This run uses the ASAP7 PDK with modified .lib files. The gates' delay, capacitance and power values were changed, so the results differ from those of the original ASAP7. The other PDK files (.lef, .gds, wire RC) are unchanged.

==> src/rtl/regfile_write_arbiter.sv <==
// regfile_write_arbiter: round-robin arbiter for the single register-file write port (ALU vs load writeback).
// Latency: grant is combinational in the request cycle; the write appears on wr_* one cycle later.
// Backpressure: at most one ready per cycle, none under hold or reset; the output stage itself never stalls.
module regfile_write_arbiter #(
  parameter int WIDTH = 32,
  parameter int AW    = 5
) (
  input  logic             clk,
  input  logic             r,
  input  logic             hold,
  input  logic             req0_valid,
  input  logic [AW-1:0]    req0_rd,
  input  logic [WIDTH-1:0] req0_data,
  output logic             req0_ready,
  input  logic             req1_valid,
  input  logic [AW-1:0]    req1_rd,
  input  logic [WIDTH-1:0] req1_data,
  output logic             req1_ready,
  output logic [AW-1:0]    wr_rd,
  output logic [WIDTH-1:0] wr_data,
  output logic             wr_en,
  output logic             last_grant
);

  // Round-robin pointer: 0 favours requester 0, 1 favours requester 1.
  logic             prio_q, prio_d;

  // Registered output stage feeding the register file write port.
  logic             wr_en_q, wr_en_d;
  logic [AW-1:0]    wr_rd_q, wr_rd_d;
  logic [WIDTH-1:0] wr_data_q, wr_data_d;

  // Grant decode and selected write.
  logic             grant0, grant1, xfer;
  logic [AW-1:0]    sel_rd;
  logic [WIDTH-1:0] sel_data;

  // Grant decode: a lone requester wins outright, contention goes to the pointer holder.
  always_comb begin
    grant0 = 1'b0;
    grant1 = 1'b0;
    if (!r && !hold) begin
      if (req0_valid && req1_valid) begin
        grant0 = ~prio_q;
        grant1 = prio_q;
      end else begin
        grant0 = req0_valid;
        grant1 = req1_valid;
      end
    end
  end

  assign req0_ready = grant0;
  assign req1_ready = grant1;
  assign xfer       = grant0 | grant1;
  assign sel_rd     = grant1 ? req1_rd   : req0_rd;
  assign sel_data   = grant1 ? req1_data : req0_data;

  // Next state: pointer flips away from the winner; x0 writes are consumed without enabling the write.
  always_comb begin
    prio_d    = prio_q;
    wr_en_d   = 1'b0;
    wr_rd_d   = wr_rd_q;
    wr_data_d = wr_data_q;
    if (xfer) begin
      prio_d    = grant0;
      wr_en_d   = (sel_rd != '0);
      wr_rd_d   = sel_rd;
      wr_data_d = sel_data;
    end
  end

  // State update; reset wins over any transfer in the same cycle.
  always_ff @(posedge clk) begin
    if (r) begin
      prio_q    <= 1'b0;
      wr_en_q   <= 1'b0;
      wr_rd_q   <= '0;
      wr_data_q <= '0;
    end else begin
      prio_q    <= prio_d;
      wr_en_q   <= wr_en_d;
      wr_rd_q   <= wr_rd_d;
      wr_data_q <= wr_data_d;
    end
  end

  // A write sitting in the output stage when reset arrives is masked so the register file never captures it.
  assign wr_en      = wr_en_q & ~r;
  assign wr_rd      = wr_rd_q;
  assign wr_data    = wr_data_q;
  assign last_grant = ~prio_q;

endmodule

==> config.mk <==
export PLATFORM = asap7
export DESIGN_NAME = regfile_write_arbiter
export DESIGN_NICKNAME = d
export VERILOG_FILES = /design/src/rtl/regfile_write_arbiter.sv
export SDC_FILE = /design/constraint.sdc
export NUM_CORES = 1
export LEC_CHECK = 0
export BUFFER_PORTS_ARGS = -buffer_cell BUFx2_ASAP7_75t_R
export CAP_MARGIN = 5
export CELL_PAD_IN_SITES_DETAIL_PLACEMENT = 1
export CELL_PAD_IN_SITES_GLOBAL_PLACEMENT = 1
export CORE_MARGIN = 2
export CORE_UTILIZATION = 34
export CORNER = WC
export DETAILED_ROUTE_END_ITERATION = 10
export PLACE_DENSITY_LB_ADDON = 0.1
export SYNTH_ARGS = -nofsm -noshare
export SYNTH_HDL_FRONTEND = slang
export SYNTH_SLANG_ARGS = --single-unit
export WC_NLDM_LIB_FILES = /design/modified/asap7sc7p5t_AO_RVT_SS_nldm_211120.lib /design/modified/asap7sc7p5t_INVBUF_RVT_SS_nldm_220122.lib /design/modified/asap7sc7p5t_OA_RVT_SS_nldm_211120.lib /design/modified/asap7sc7p5t_SIMPLE_RVT_SS_nldm_211120.lib /design/modified/asap7sc7p5t_SEQ_RVT_SS_nldm_220123.lib
==> constraint.sdc <==
# times in ps, capacitances in fF
create_clock -name clk -period 595 [get_ports clk]
set_input_delay 119 -clock clk [delete_from_list [all_inputs] [get_ports clk]]
set_output_delay 119 -clock clk [all_outputs]
set_load 0.5 [all_outputs]
==> asap7_excerpts/config.mk <==
# Excerpt of asap7/config.mk
# The design's config.mk overrides what is set with ?=.
export DONT_USE_CELLS          = *x1p*_ASAP7* *xp*_ASAP7*
export DONT_USE_CELLS          += SDF* ICG*
export PLACE_DENSITY ?= 0.60
export MIN_ROUTING_LAYER       ?= M2
export MIN_CLK_ROUTING_LAYER   ?= M4
export MAX_ROUTING_LAYER       ?= M7
==> asap7_excerpts/tech.lef <==
# Excerpt of asap7/lef/asap7_tech_1x_201209.lef
LAYER M2
  TYPE ROUTING ;
  DIRECTION HORIZONTAL ;
  WIDTH 0.018 ;
  PITCH 0.045 0.036 ;
END M2
LAYER M3
  TYPE ROUTING ;
  DIRECTION VERTICAL ;
  PITCH 0.036 ;
  WIDTH 0.018 ;
END M3
LAYER M4
  TYPE ROUTING ;
  DIRECTION HORIZONTAL ;
  PITCH 0.048 ;
  WIDTH 0.024 ;
END M4
LAYER M5
  TYPE ROUTING ;
  DIRECTION VERTICAL ;
  PITCH 0.048 ;
  WIDTH 0.024 ;
END M5
LAYER M6
  TYPE ROUTING ;
  DIRECTION HORIZONTAL ;
  PITCH 0.064 ;
  WIDTH 0.032 ;
END M6
LAYER M7
  TYPE ROUTING ;
  DIRECTION VERTICAL ;
  PITCH 0.064 ;
  WIDTH 0.032 ;
  TYPE ROUTING ;
  DIRECTION VERTICAL ;
END M7
# Excerpt of asap7/lef/asap7sc7p5t_28_R_1x_220121a.lef
SITE asap7sc7p5t
  CLASS CORE ;
  SIZE 0.054 BY 0.270 ;
END asap7sc7p5t
==> asap7_excerpts/setRC.tcl <==
# Excerpt of asap7/setRC.tcl
# Resistance in kohm and capacitance in fF, per um of wire. Final timing uses extracted values instead.
set_layer_rc -layer M2 -resistance 4.62311E-02 -capacitance 1.84542E-01
set_layer_rc -layer M3 -resistance 3.63251E-02 -capacitance 1.53955E-01
set_layer_rc -layer M4 -resistance 2.03083E-02 -capacitance 1.89434E-01
set_layer_rc -layer M5 -resistance 1.93005E-02 -capacitance 1.71593E-01
set_layer_rc -layer M6 -resistance 1.18619E-02 -capacitance 1.76146E-01
set_layer_rc -layer M7 -resistance 1.25311E-02 -capacitance 1.47030E-01
set_wire_rc -signal -resistance 3.23151E-02 -capacitance 1.73323E-01
set_wire_rc -clock -resistance 5.13971E-02 -capacitance 1.44549E-01
==> asap7_excerpts/modified/cells.lib <==
/* Modified .lib (not the original ASAP7 values) */
/* Excerpt of the modified library that the flow read. Cells: for some kinds of gate, the type with
   the most total area after synthesis. It also covers part of the worst setup path after synthesis.
   Delay tables are given for some arcs of that path, cut to the rows and columns near its slews and
   loads. Where several tables fit an arc's edges, the slowest sets its delay; tables that set no
   delay on this path are left out. Further tables are examples, with their first few index points
   only. All files have the units and conditions of the first. Other cells, attributes and tables
   are omitted. */
/* /design/modified/asap7sc7p5t_AO_RVT_SS_nldm_211120.lib (modified) */
library (asap7sc7p5t_AO_RVT_SS_nldm_211120) {
  delay_model : table_lookup;
  capacitive_load_unit (1,ff);
  leakage_power_unit : "1pW";
  time_unit : "1ps";
  voltage_unit : "1V";
  input_threshold_pct_fall : 50;
  input_threshold_pct_rise : 50;
  nom_voltage : 0.63;
  output_threshold_pct_fall : 50;
  output_threshold_pct_rise : 50;
  slew_lower_threshold_pct_fall : 10;
  slew_lower_threshold_pct_rise : 10;
  slew_upper_threshold_pct_fall : 90;
  slew_upper_threshold_pct_rise : 90;
  lu_table_template (delay_template_7x7_x1) {
    variable_1 : input_net_transition;
    variable_2 : total_output_net_capacitance;
  }
  power_lut_template (power_template_7x7_x1) {
    variable_1 : input_transition_time;
    variable_2 : total_output_net_capacitance;
  }
  cell (AOI221x1_ASAP7_75t_R) {
    area : 0.20412;
    leakage_power () {
      value : 2274.09;
    }
    pin (Y) {
      direction : output;
      function : "(!A1 * !B1 * !C) + (!A1 * !B2 * !C) + (!A2 * !B1 * !C) + (!A2 * !B2 * !C)";
      timing () {
        related_pin : "B2";
        timing_sense : negative_unate;
        timing_type : combinational;
        when : "(A1 * !A2 * B1 * !C)";
        cell_rise (delay_template_7x7_x1) {
          index_1 ("20, 40");
          index_2 ("0.72, 1.44, 2.88");
          values ( \
            "28.7863, 37.2134, 53.9199", \
            "33.9039, 42.8824, 59.6781" \
          );
        }
      }
      internal_power () {
        related_pin : "C";
        when : "(!A1 * !A2 * !B1 * !B2)";
        rise_power (power_template_7x7_x1) {
          index_1 ("5, 10");
          index_2 ("0.72, 1.44, 2.88");
          values ( \
            "0.139366, 0.140868, 0.141893", \
            "0.138343, 0.13887, 0.139637" \
          );
        }
      }
    }
    pin (A1) {
      direction : input;
      capacitance : 0.656706;
      rise_capacitance : 0.647063;
      fall_capacitance : 0.656706;
    }
    pin (A2) {
      direction : input;
      capacitance : 0.620582;
      rise_capacitance : 0.61746;
      fall_capacitance : 0.620582;
    }
    pin (B1) {
      direction : input;
      capacitance : 0.657707;
      rise_capacitance : 0.651062;
      fall_capacitance : 0.657707;
    }
    pin (B2) {
      direction : input;
      capacitance : 0.625786;
      rise_capacitance : 0.623456;
      fall_capacitance : 0.625786;
    }
    pin (C) {
      direction : input;
      capacitance : 0.653297;
      rise_capacitance : 0.653297;
      fall_capacitance : 0.651942;
    }
  }
}
/* /design/modified/asap7sc7p5t_INVBUF_RVT_SS_nldm_220122.lib (modified) */
library (asap7sc7p5t_INVBUF_RVT_SS_nldm_211120) {
  lu_table_template (delay_template_7x7_x1) {
    variable_1 : input_net_transition;
    variable_2 : total_output_net_capacitance;
  }
  cell (BUFx2_ASAP7_75t_R) {
    area : 0.0729;
    leakage_power () {
      value : 1338.99;
    }
    pin (Y) {
      direction : output;
      function : "A";
      timing () {
        related_pin : "A";
        timing_sense : positive_unate;
        timing_type : combinational;
        cell_fall (delay_template_7x7_x1) {
          index_1 ("20, 40");
          index_2 ("2.88, 5.76");
          values ( \
            "54.5301, 65.9854", \
            "64.736, 76.1457" \
          );
        }
      }
    }
    pin (A) {
      direction : input;
      capacitance : 0.54702;
      rise_capacitance : 0.54702;
      fall_capacitance : 0.546885;
    }
  }
  cell (BUFx4f_ASAP7_75t_R) {
    area : 0.11664;
    pin (Y) {
      direction : output;
      function : "A";
      timing () {
        related_pin : "A";
        timing_sense : positive_unate;
        timing_type : combinational;
        cell_fall (delay_template_7x7_x1) {
          index_1 ("20, 40");
          index_2 ("2.88, 5.76");
          values ( \
            "45.6192, 52.2155", \
            "55.6778, 62.3429" \
          );
        }
      }
    }
    pin (A) {
      direction : input;
      capacitance : 1.0245;
      rise_capacitance : 1.0245;
      fall_capacitance : 1.02364;
    }
  }
  cell (INVx1_ASAP7_75t_R) {
    area : 0.04374;
    leakage_power () {
      value : 544.512;
    }
    pin (Y) {
      direction : output;
      function : "!A";
      timing () {
        related_pin : "A";
        timing_sense : negative_unate;
        timing_type : combinational;
        cell_rise (delay_template_7x7_x1) {
          index_1 ("5, 10, 20");
          index_2 ("0.72, 1.44");
          values ( \
            "15.7983, 23.251", \
            "18.6117, 26.1159", \
            "24.1839, 31.8458" \
          );
        }
      }
    }
    pin (A) {
      direction : input;
      capacitance : 0.486163;
      rise_capacitance : 0.486163;
      fall_capacitance : 0.485614;
    }
  }
}
/* /design/modified/asap7sc7p5t_OA_RVT_SS_nldm_211120.lib (modified) */
library (asap7sc7p5t_OA_RVT_SS_nldm_211120) {
  lu_table_template (delay_template_7x7_x1) {
    variable_1 : input_net_transition;
    variable_2 : total_output_net_capacitance;
  }
  power_lut_template (power_template_7x7_x1) {
    variable_1 : input_transition_time;
    variable_2 : total_output_net_capacitance;
  }
  cell (OA211x2_ASAP7_75t_R) {
    area : 0.11664;
    leakage_power () {
      value : 3075.27;
    }
    pin (Y) {
      direction : output;
      function : "(A1 * B * C) + (A2 * B * C)";
      timing () {
        related_pin : "A1";
        timing_sense : positive_unate;
        timing_type : combinational;
        cell_fall (delay_template_7x7_x1) {
          index_1 ("20, 40, 80, 160");
          index_2 ("1.44, 2.88");
          values ( \
            "86.6953, 96.8173", \
            "94.4309, 104.561", \
            "109.503, 119.73", \
            "132.341, 143.22" \
          );
        }
      }
      internal_power () {
        related_pin : "C";
        when : "(!A1 * A2 * B)";
        rise_power (power_template_7x7_x1) {
          index_1 ("5, 10, 20");
          index_2 ("1.44, 2.88");
          values ( \
            "0.106711, 0.109507", \
            "0.106209, 0.109014", \
            "0.105326, 0.108353" \
          );
        }
      }
    }
    pin (A1) {
      direction : input;
      capacitance : 0.484194;
      rise_capacitance : 0.481558;
      fall_capacitance : 0.484194;
    }
    pin (A2) {
      direction : input;
      capacitance : 0.515101;
      rise_capacitance : 0.515101;
      fall_capacitance : 0.51462;
    }
    pin (B) {
      direction : input;
      capacitance : 0.390488;
      rise_capacitance : 0.390488;
      fall_capacitance : 0.38513;
    }
    pin (C) {
      direction : input;
      capacitance : 0.401417;
      rise_capacitance : 0.401417;
      fall_capacitance : 0.394048;
    }
  }
}
/* /design/modified/asap7sc7p5t_SIMPLE_RVT_SS_nldm_211120.lib (modified) */
library (asap7sc7p5t_SIMPLE_RVT_SS_nldm_211120) {
  lu_table_template (delay_template_7x7_x1) {
    variable_1 : input_net_transition;
    variable_2 : total_output_net_capacitance;
  }
  cell (AND2x2_ASAP7_75t_R) {
    area : 0.08748;
    leakage_power () {
      value : 2122.95;
    }
    pin (Y) {
      direction : output;
      function : "(A * B)";
      timing () {
        related_pin : "A";
        timing_sense : positive_unate;
        timing_type : combinational;
        cell_fall (delay_template_7x7_x1) {
          index_1 ("80, 160, 320");
          index_2 ("1.44, 2.88");
          values ( \
            "57.1622, 62.3792", \
            "74.2882, 80.015", \
            "97.4206, 103.868" \
          );
        }
      }
    }
    pin (A) {
      direction : input;
      capacitance : 0.375897;
      rise_capacitance : 0.375897;
      fall_capacitance : 0.367209;
    }
    pin (B) {
      direction : input;
      capacitance : 0.411926;
      rise_capacitance : 0.411506;
      fall_capacitance : 0.411926;
    }
  }
  cell (NAND2x1_ASAP7_75t_R) {
    area : 0.08748;
    leakage_power () {
      value : 1295.27;
    }
    pin (Y) {
      direction : output;
      function : "(!A) + (!B)";
      timing () {
        related_pin : "A";
        timing_sense : negative_unate;
        timing_type : combinational;
        cell_rise (delay_template_7x7_x1) {
          index_1 ("5, 10");
          index_2 ("0.72, 1.44, 2.88");
          values ( \
            "15.2472, 20.0818, 29.5474", \
            "16.9219, 21.7981, 31.303" \
          );
        }
      }
    }
    pin (A) {
      direction : input;
      capacitance : 0.82316;
      rise_capacitance : 0.82316;
      fall_capacitance : 0.794254;
    }
    pin (B) {
      direction : input;
      capacitance : 0.822755;
      rise_capacitance : 0.822673;
      fall_capacitance : 0.822755;
    }
  }
  cell (NOR2x1_ASAP7_75t_R) {
    area : 0.08748;
    leakage_power () {
      value : 1311.95;
    }
    pin (Y) {
      direction : output;
      function : "(!A * !B)";
      timing () {
        related_pin : "A";
        timing_sense : negative_unate;
        timing_type : combinational;
        cell_rise (delay_template_7x7_x1) {
          index_1 ("5, 10, 20");
          index_2 ("0.72, 1.44");
          values ( \
            "16.8731, 22.4997", \
            "18.8479, 24.5163", \
            "22.2667, 27.9774" \
          );
        }
      }
    }
    pin (A) {
      direction : input;
      capacitance : 0.902597;
      rise_capacitance : 0.876568;
      fall_capacitance : 0.902597;
    }
    pin (B) {
      direction : input;
      capacitance : 0.917428;
      rise_capacitance : 0.917428;
      fall_capacitance : 0.915774;
    }
  }
  cell (OR5x1_ASAP7_75t_R) {
    area : 0.11664;
    leakage_power () {
      value : 846.77;
    }
    pin (Y) {
      direction : output;
      function : "(A) + (B) + (C) + (D) + (E)";
      timing () {
        related_pin : "A";
        timing_sense : positive_unate;
        timing_type : combinational;
        cell_rise (delay_template_7x7_x1) {
          index_1 ("5, 10");
          index_2 ("0.72, 1.44, 2.88");
          values ( \
            "35.6157, 43.2538, 57.5226", \
            "38.3117, 45.9568, 60.2436" \
          );
        }
      }
    }
    pin (A) {
      direction : input;
      capacitance : 0.468566;
      rise_capacitance : 0.468566;
      fall_capacitance : 0.466547;
    }
    pin (B) {
      direction : input;
      capacitance : 0.421697;
      rise_capacitance : 0.415648;
      fall_capacitance : 0.421697;
    }
    pin (C) {
      direction : input;
      capacitance : 0.420198;
      rise_capacitance : 0.412324;
      fall_capacitance : 0.420198;
    }
    pin (D) {
      direction : input;
      capacitance : 0.42144;
      rise_capacitance : 0.412165;
      fall_capacitance : 0.42144;
    }
    pin (E) {
      direction : input;
      capacitance : 0.45752;
      rise_capacitance : 0.447285;
      fall_capacitance : 0.45752;
    }
  }
}
/* /design/modified/asap7sc7p5t_SEQ_RVT_SS_nldm_220123.lib (modified) */
library (asap7sc7p5t_SEQ_RVT_SS_nldm_220123) {
  lu_table_template (delay_template_7x7) {
    variable_1 : input_net_transition;
    variable_2 : total_output_net_capacitance;
  }
  power_lut_template (passive_power_template_7x1) {
    variable_1 : input_transition_time;
  }
  cell (DFFHQNx1_ASAP7_75t_R) {
    area : 0.2916;
    leakage_power () {
      value : 2361.18;
    }
    pin (QN) {
      direction : output;
      function : "IQN";
      timing () {
        related_pin : "CLK";
        timing_sense : non_unate;
        timing_type : rising_edge;
        cell_fall (delay_template_7x7) {
          index_1 ("5, 10");
          index_2 ("0.72, 1.44, 2.88");
          values ( \
            "122.719, 137.508, 160.786", \
            "125.946, 140.727, 164.029" \
          );
        }
      }
    }
    pin (CLK) {
      direction : input;
      capacitance : 0.464504;
      rise_capacitance : 0.46443;
      fall_capacitance : 0.464504;
      internal_power () {
        when : "(!D * !QN)";
        fall_power (passive_power_template_7x1) {
          index_1 ("5, 10, 20");
          values ( \
            "0.347503, 0.345883, 0.342729" \
          );
        }
      }
    }
    pin (D) {
      direction : input;
      capacitance : 0.545715;
      rise_capacitance : 0.545715;
      fall_capacitance : 0.539403;
    }
    ff (IQN,IQNN) {
      clocked_on : "CLK";
      next_state : "!D";
    }
  }
}
# results with the modified .lib
Use of the excerpt's cells after synthesis
{ "synth_cell_usage": {"columns": ["lib_cell", "n", "total_area_um2"], "rows": [
  ["DFFHQNx1", 39, 11.372],
  ["AOI221x1", 37, 7.552],
  ["OA211x2", 38, 4.432],
  ["INVx1", 76, 3.324],
  ["NAND2x1", 37, 3.237],
  ["BUFx2", 25, 1.822],
  ["OR5x1", 3, 0.350],
  ["BUFx4f", 2, 0.233],
  ["AND2x2", 2, 0.175],
  ["NOR2x1", 2, 0.175],
  ["other types (9)", 49, 4.666],
  ["total", 310, 37.339]
]} }

Worst setup path after synthesis, arc by arc
No wires, ideal clock.
{ "synth_path_start": {"kind": "flip-flop to flip-flop", "launch_clk_at_ps": 0.0} }
{ "synth_arcs": {"columns": ["lib_cell", "arc", "edges", "in_slew_ps", "fanout", "output_load_fF", "arc_delay_ps", "out_arrival_ps"], "rows": [
  ["DFFHQNx1", "CLK -> QN", "rise -> fall", 0.0, 5, 2.81, 156.4, 156.4],
  ["AND2x2", "A -> Y", "fall -> fall", 96.6, 2, 1.57, 61.2, 217.6],
  ["BUFx4f", "A -> Y", "fall -> fall", 20.3, 10, 4.90, 50.4, 268.0],
  ["BUFx2", "A -> Y", "fall -> fall", 28.4, 10, 4.84, 66.6, 334.6],
  ["OA211x2", "A1 -> Y", "fall -> fall", 45.3, 1, 0.63, 90.7, 425.3],
  ["AOI221x1", "B2 -> Y", "fall -> rise", 33.8, 1, 0.55, 30.2, 455.5]
]} }
{ "synth_capture": {"arrival_time_ps": 455.5, "required_time_ps": 540.5, "path_slack_ps": 84.9} }

# results with the modified .lib
==> results.toml <==
[outcome]
violations = "negative setup slack"
status = "finished with violations"

[hold_path]
worstHoldStart = "r"
hold_class = "in2reg"
hold_path_depth = 2
min_to = "wr_data[19]$_SDFFE_PP0P_"

[setup_path]
worstSetupPathType = "reg2out"
worstPathMaxFanout = 4
critPathMaxStageDelay_ps = 195
path_cells = "OA211x2 -> BUFx3"
crit_buf_inv = 1
critPathCaptureType = "output pin"
worstPathArrival_ps = 486
critPathSlowestCell = "DFFHQNx1"
reg2reg_slack_ps = 55
critPathLaunchType = "register"
r2r-end = "wr_data[7]$_SDFFE_PP0P_"
r2r_cells = 5
cpLargestDelayFamily = "flip-flops"
r2r-start = "prio_q$_SDFFE_PP0P_"
cp.required_ps = 476

[clocking]
cts_buffers = 5
cts_root_buffer = "BUFx2"
path_clk_slew_ps = 88
cts_buffer_depth = 2
htreeDepth = 2
cts_tree = "done"
cts_sinks = 39
clk_latency_ps = 125

[sta]
hold_viol = 0
worst_pin_slew_ps = 266.6
min_period_ps = 605.2
rsz0062_at_grt = "true"
whs_ps = 10.06
fin_crit_sh = 1.017
fin_ws_ps = -10.18
relSlewSlack = 0.1668
fmax_mhz = 1652
skew_ps = 11.94
timing.final.max_slew_violations = 0
setup_violations = 1

[place]
dp_slack_ps = 7.358
portBuffers = 119
placed_area_um2 = 46.69
dpl.hpwl_um = 838.6
gp_congestion = 0.5243
place_inst = 485

[floorplan]
die_w_um = 14.48
std_cell_rows = 38
io_pins = 120
dieHeight_um = 14.48
core_area_um2 = 106.9
die_area_um2 = 209.6
initial_core_util = 0.3492

[layout]
final_cell_mix = "BUFx2, INVx1, DFFHQNx1"
final_area_um2 = 47.39
nets = 497
synthToLayoutAreaGrowth_pct = 26.90
drive_gt1_frac = 0.4344
instances_no_fill = 495
final_common_cell = "BUFx2"
diodes = 0

[drt]
first_pass_iters = 3
vias = 3185
routed_wl_um = 1098
drc_errors = 0
post_drt_wl_per_cell_um = 2.218
routed_via_density = 6.434
first_iter_violations = 83
antenna_left = 0

[yosys]
synth_nets = 389
synth-seq-cells = 39
synthesis.area_um2 = 37.34
syn_avg_cell_area_um2 = 0.1204
synth.distinct_cells = 19
seq_area_frac_synth = 0.3046
netlist_instances = 310
yosysWarnings = 1

[pwr]
ir_worst_vdd_v = 0.001032
total_power_mw = 0.1246
p_leak_nw = 481.4
power_density_nw_per_um2 = 2629

[global_route]
grt_pass1_vias = 3182
grt_use_total = 0.06218
grt_max_degree = 46
grt_pass1_wl_um = 1688
grt-ovfl-total = 0

[flow_run]
cap_violations = 0
## cell usage after synthesis
cell type | instances | share of area
NOR2x1 | 2 | 0.0047
DFFHQNx1 | 39 | 0.30
BUFx3 | 2 | 0.0047
NAND2x1 | 37 | 0.087
AO21x1 | 38 | 0.089
AND2x2 | 2 | 0.0047
BUFx2 | 25 | 0.049
AND4x1 | 1 | 0.0027
AOI21x1 | 1 | 0.0031
OA211x2 | 38 | 0.12
INVx1 | 76 | 0.089
NAND2x2 | 1 | 0.0039
AOI221x1 | 37 | 0.20
BUFx4f | 2 | 0.0062
BUFx6f | 3 | 0.012
OA21x2 | 1 | 0.0027
OR5x1 | 3 | 0.0094
OR2x2 | 1 | 0.0023
AOI211x1 | 1 | 0.0047
## stage by stage
step | setup TNS [ps] | util
2_1_floorplan | 0 | -
3_3_place_gp | 0 | 0.4366
3_5_place_dp | 0 | 0.4366
4_1_cts | -28.92 | 0.4431
5_1_grt | -51.94 | 0.4431
6_report | -10.18 | 0.4431
## cells by family (layout without fill, tap and decap cells)
group / Yosys count / count (layout) / synth area share
simple gates: 47 / 47 / 0.1144
flops: 39 / 39 / 0.3046
compound gates: 116 / 116 / 0.4205
buf+inv: 108 / 217 / 0.1605
## area by class of cell
cell class              instances  area, um^2
inverters                      76       3.324
multi-input cells             163       19.97
clock buffers                   5      0.3645
repair buffers                133       9.973
well taps                      76       2.216
fillers                       771       59.54
clock inverters                 3      0.1604
flip-flops and latches         39       11.37
## report_power, final
group	leakage [nW]	internal [mW]	switching, mW
combinational	397	0.0219	0.0174
sequential	79.6	0.0509	0.00231
clock	4.71	0.0102	0.0213
total	481	0.0830	0.0411
## flip-flops by register name, summed over array words and instances (netlist names)
name and cells:
wr_data 32, wr_rd 5, prio_q 1, wr_en_q 1
## per-layer routing
metal / part of all wire / global-route usage / wire length [um] / up-vias
M1: - / - / - / 1277
M2: 0.38 / 0.1263 / 413 / 1638
M3: 0.44 / 0.1137 / 482 / 181
M4: 0.095 / 0.03250 / 104 / 81
M5: 0.088 / 0.03421 / 97 / 8
M6: 0 / 0 / 0 / 0
M7: 0 / 0 / 0 / -
## worst max path at each step
stage                                    from                  endpoint  slack, ps  cells after the start
after floorplan           prio_q$_SDFFE_PP0P_  wr_data[10]$_SDFFE_PP0P_         85                      5
after global placement             req1_valid  wr_data[19]$_SDFFE_PP0P_         15                      5
after detailed placement           req1_valid   wr_data[3]$_SDFFE_PP0P_          7                      5
after CTS                 prio_q$_SDFFE_PP0P_                req0_ready        -18                      2
after global routing      prio_q$_SDFFE_PP0P_                req0_ready        -33                      2
final                     prio_q$_SDFFE_PP0P_                req0_ready        -10                      2
## repair_timing
item / in CTS / in global routing
endpoints found under the setup margin: 2 / 2
resized for setup: 2 / 0
hold buffers: 0 / 0
pin swaps: 1 / 1
cloned: 0 / 0
setup buffers: 2 / 0
(Power assumes the default switching activity.)
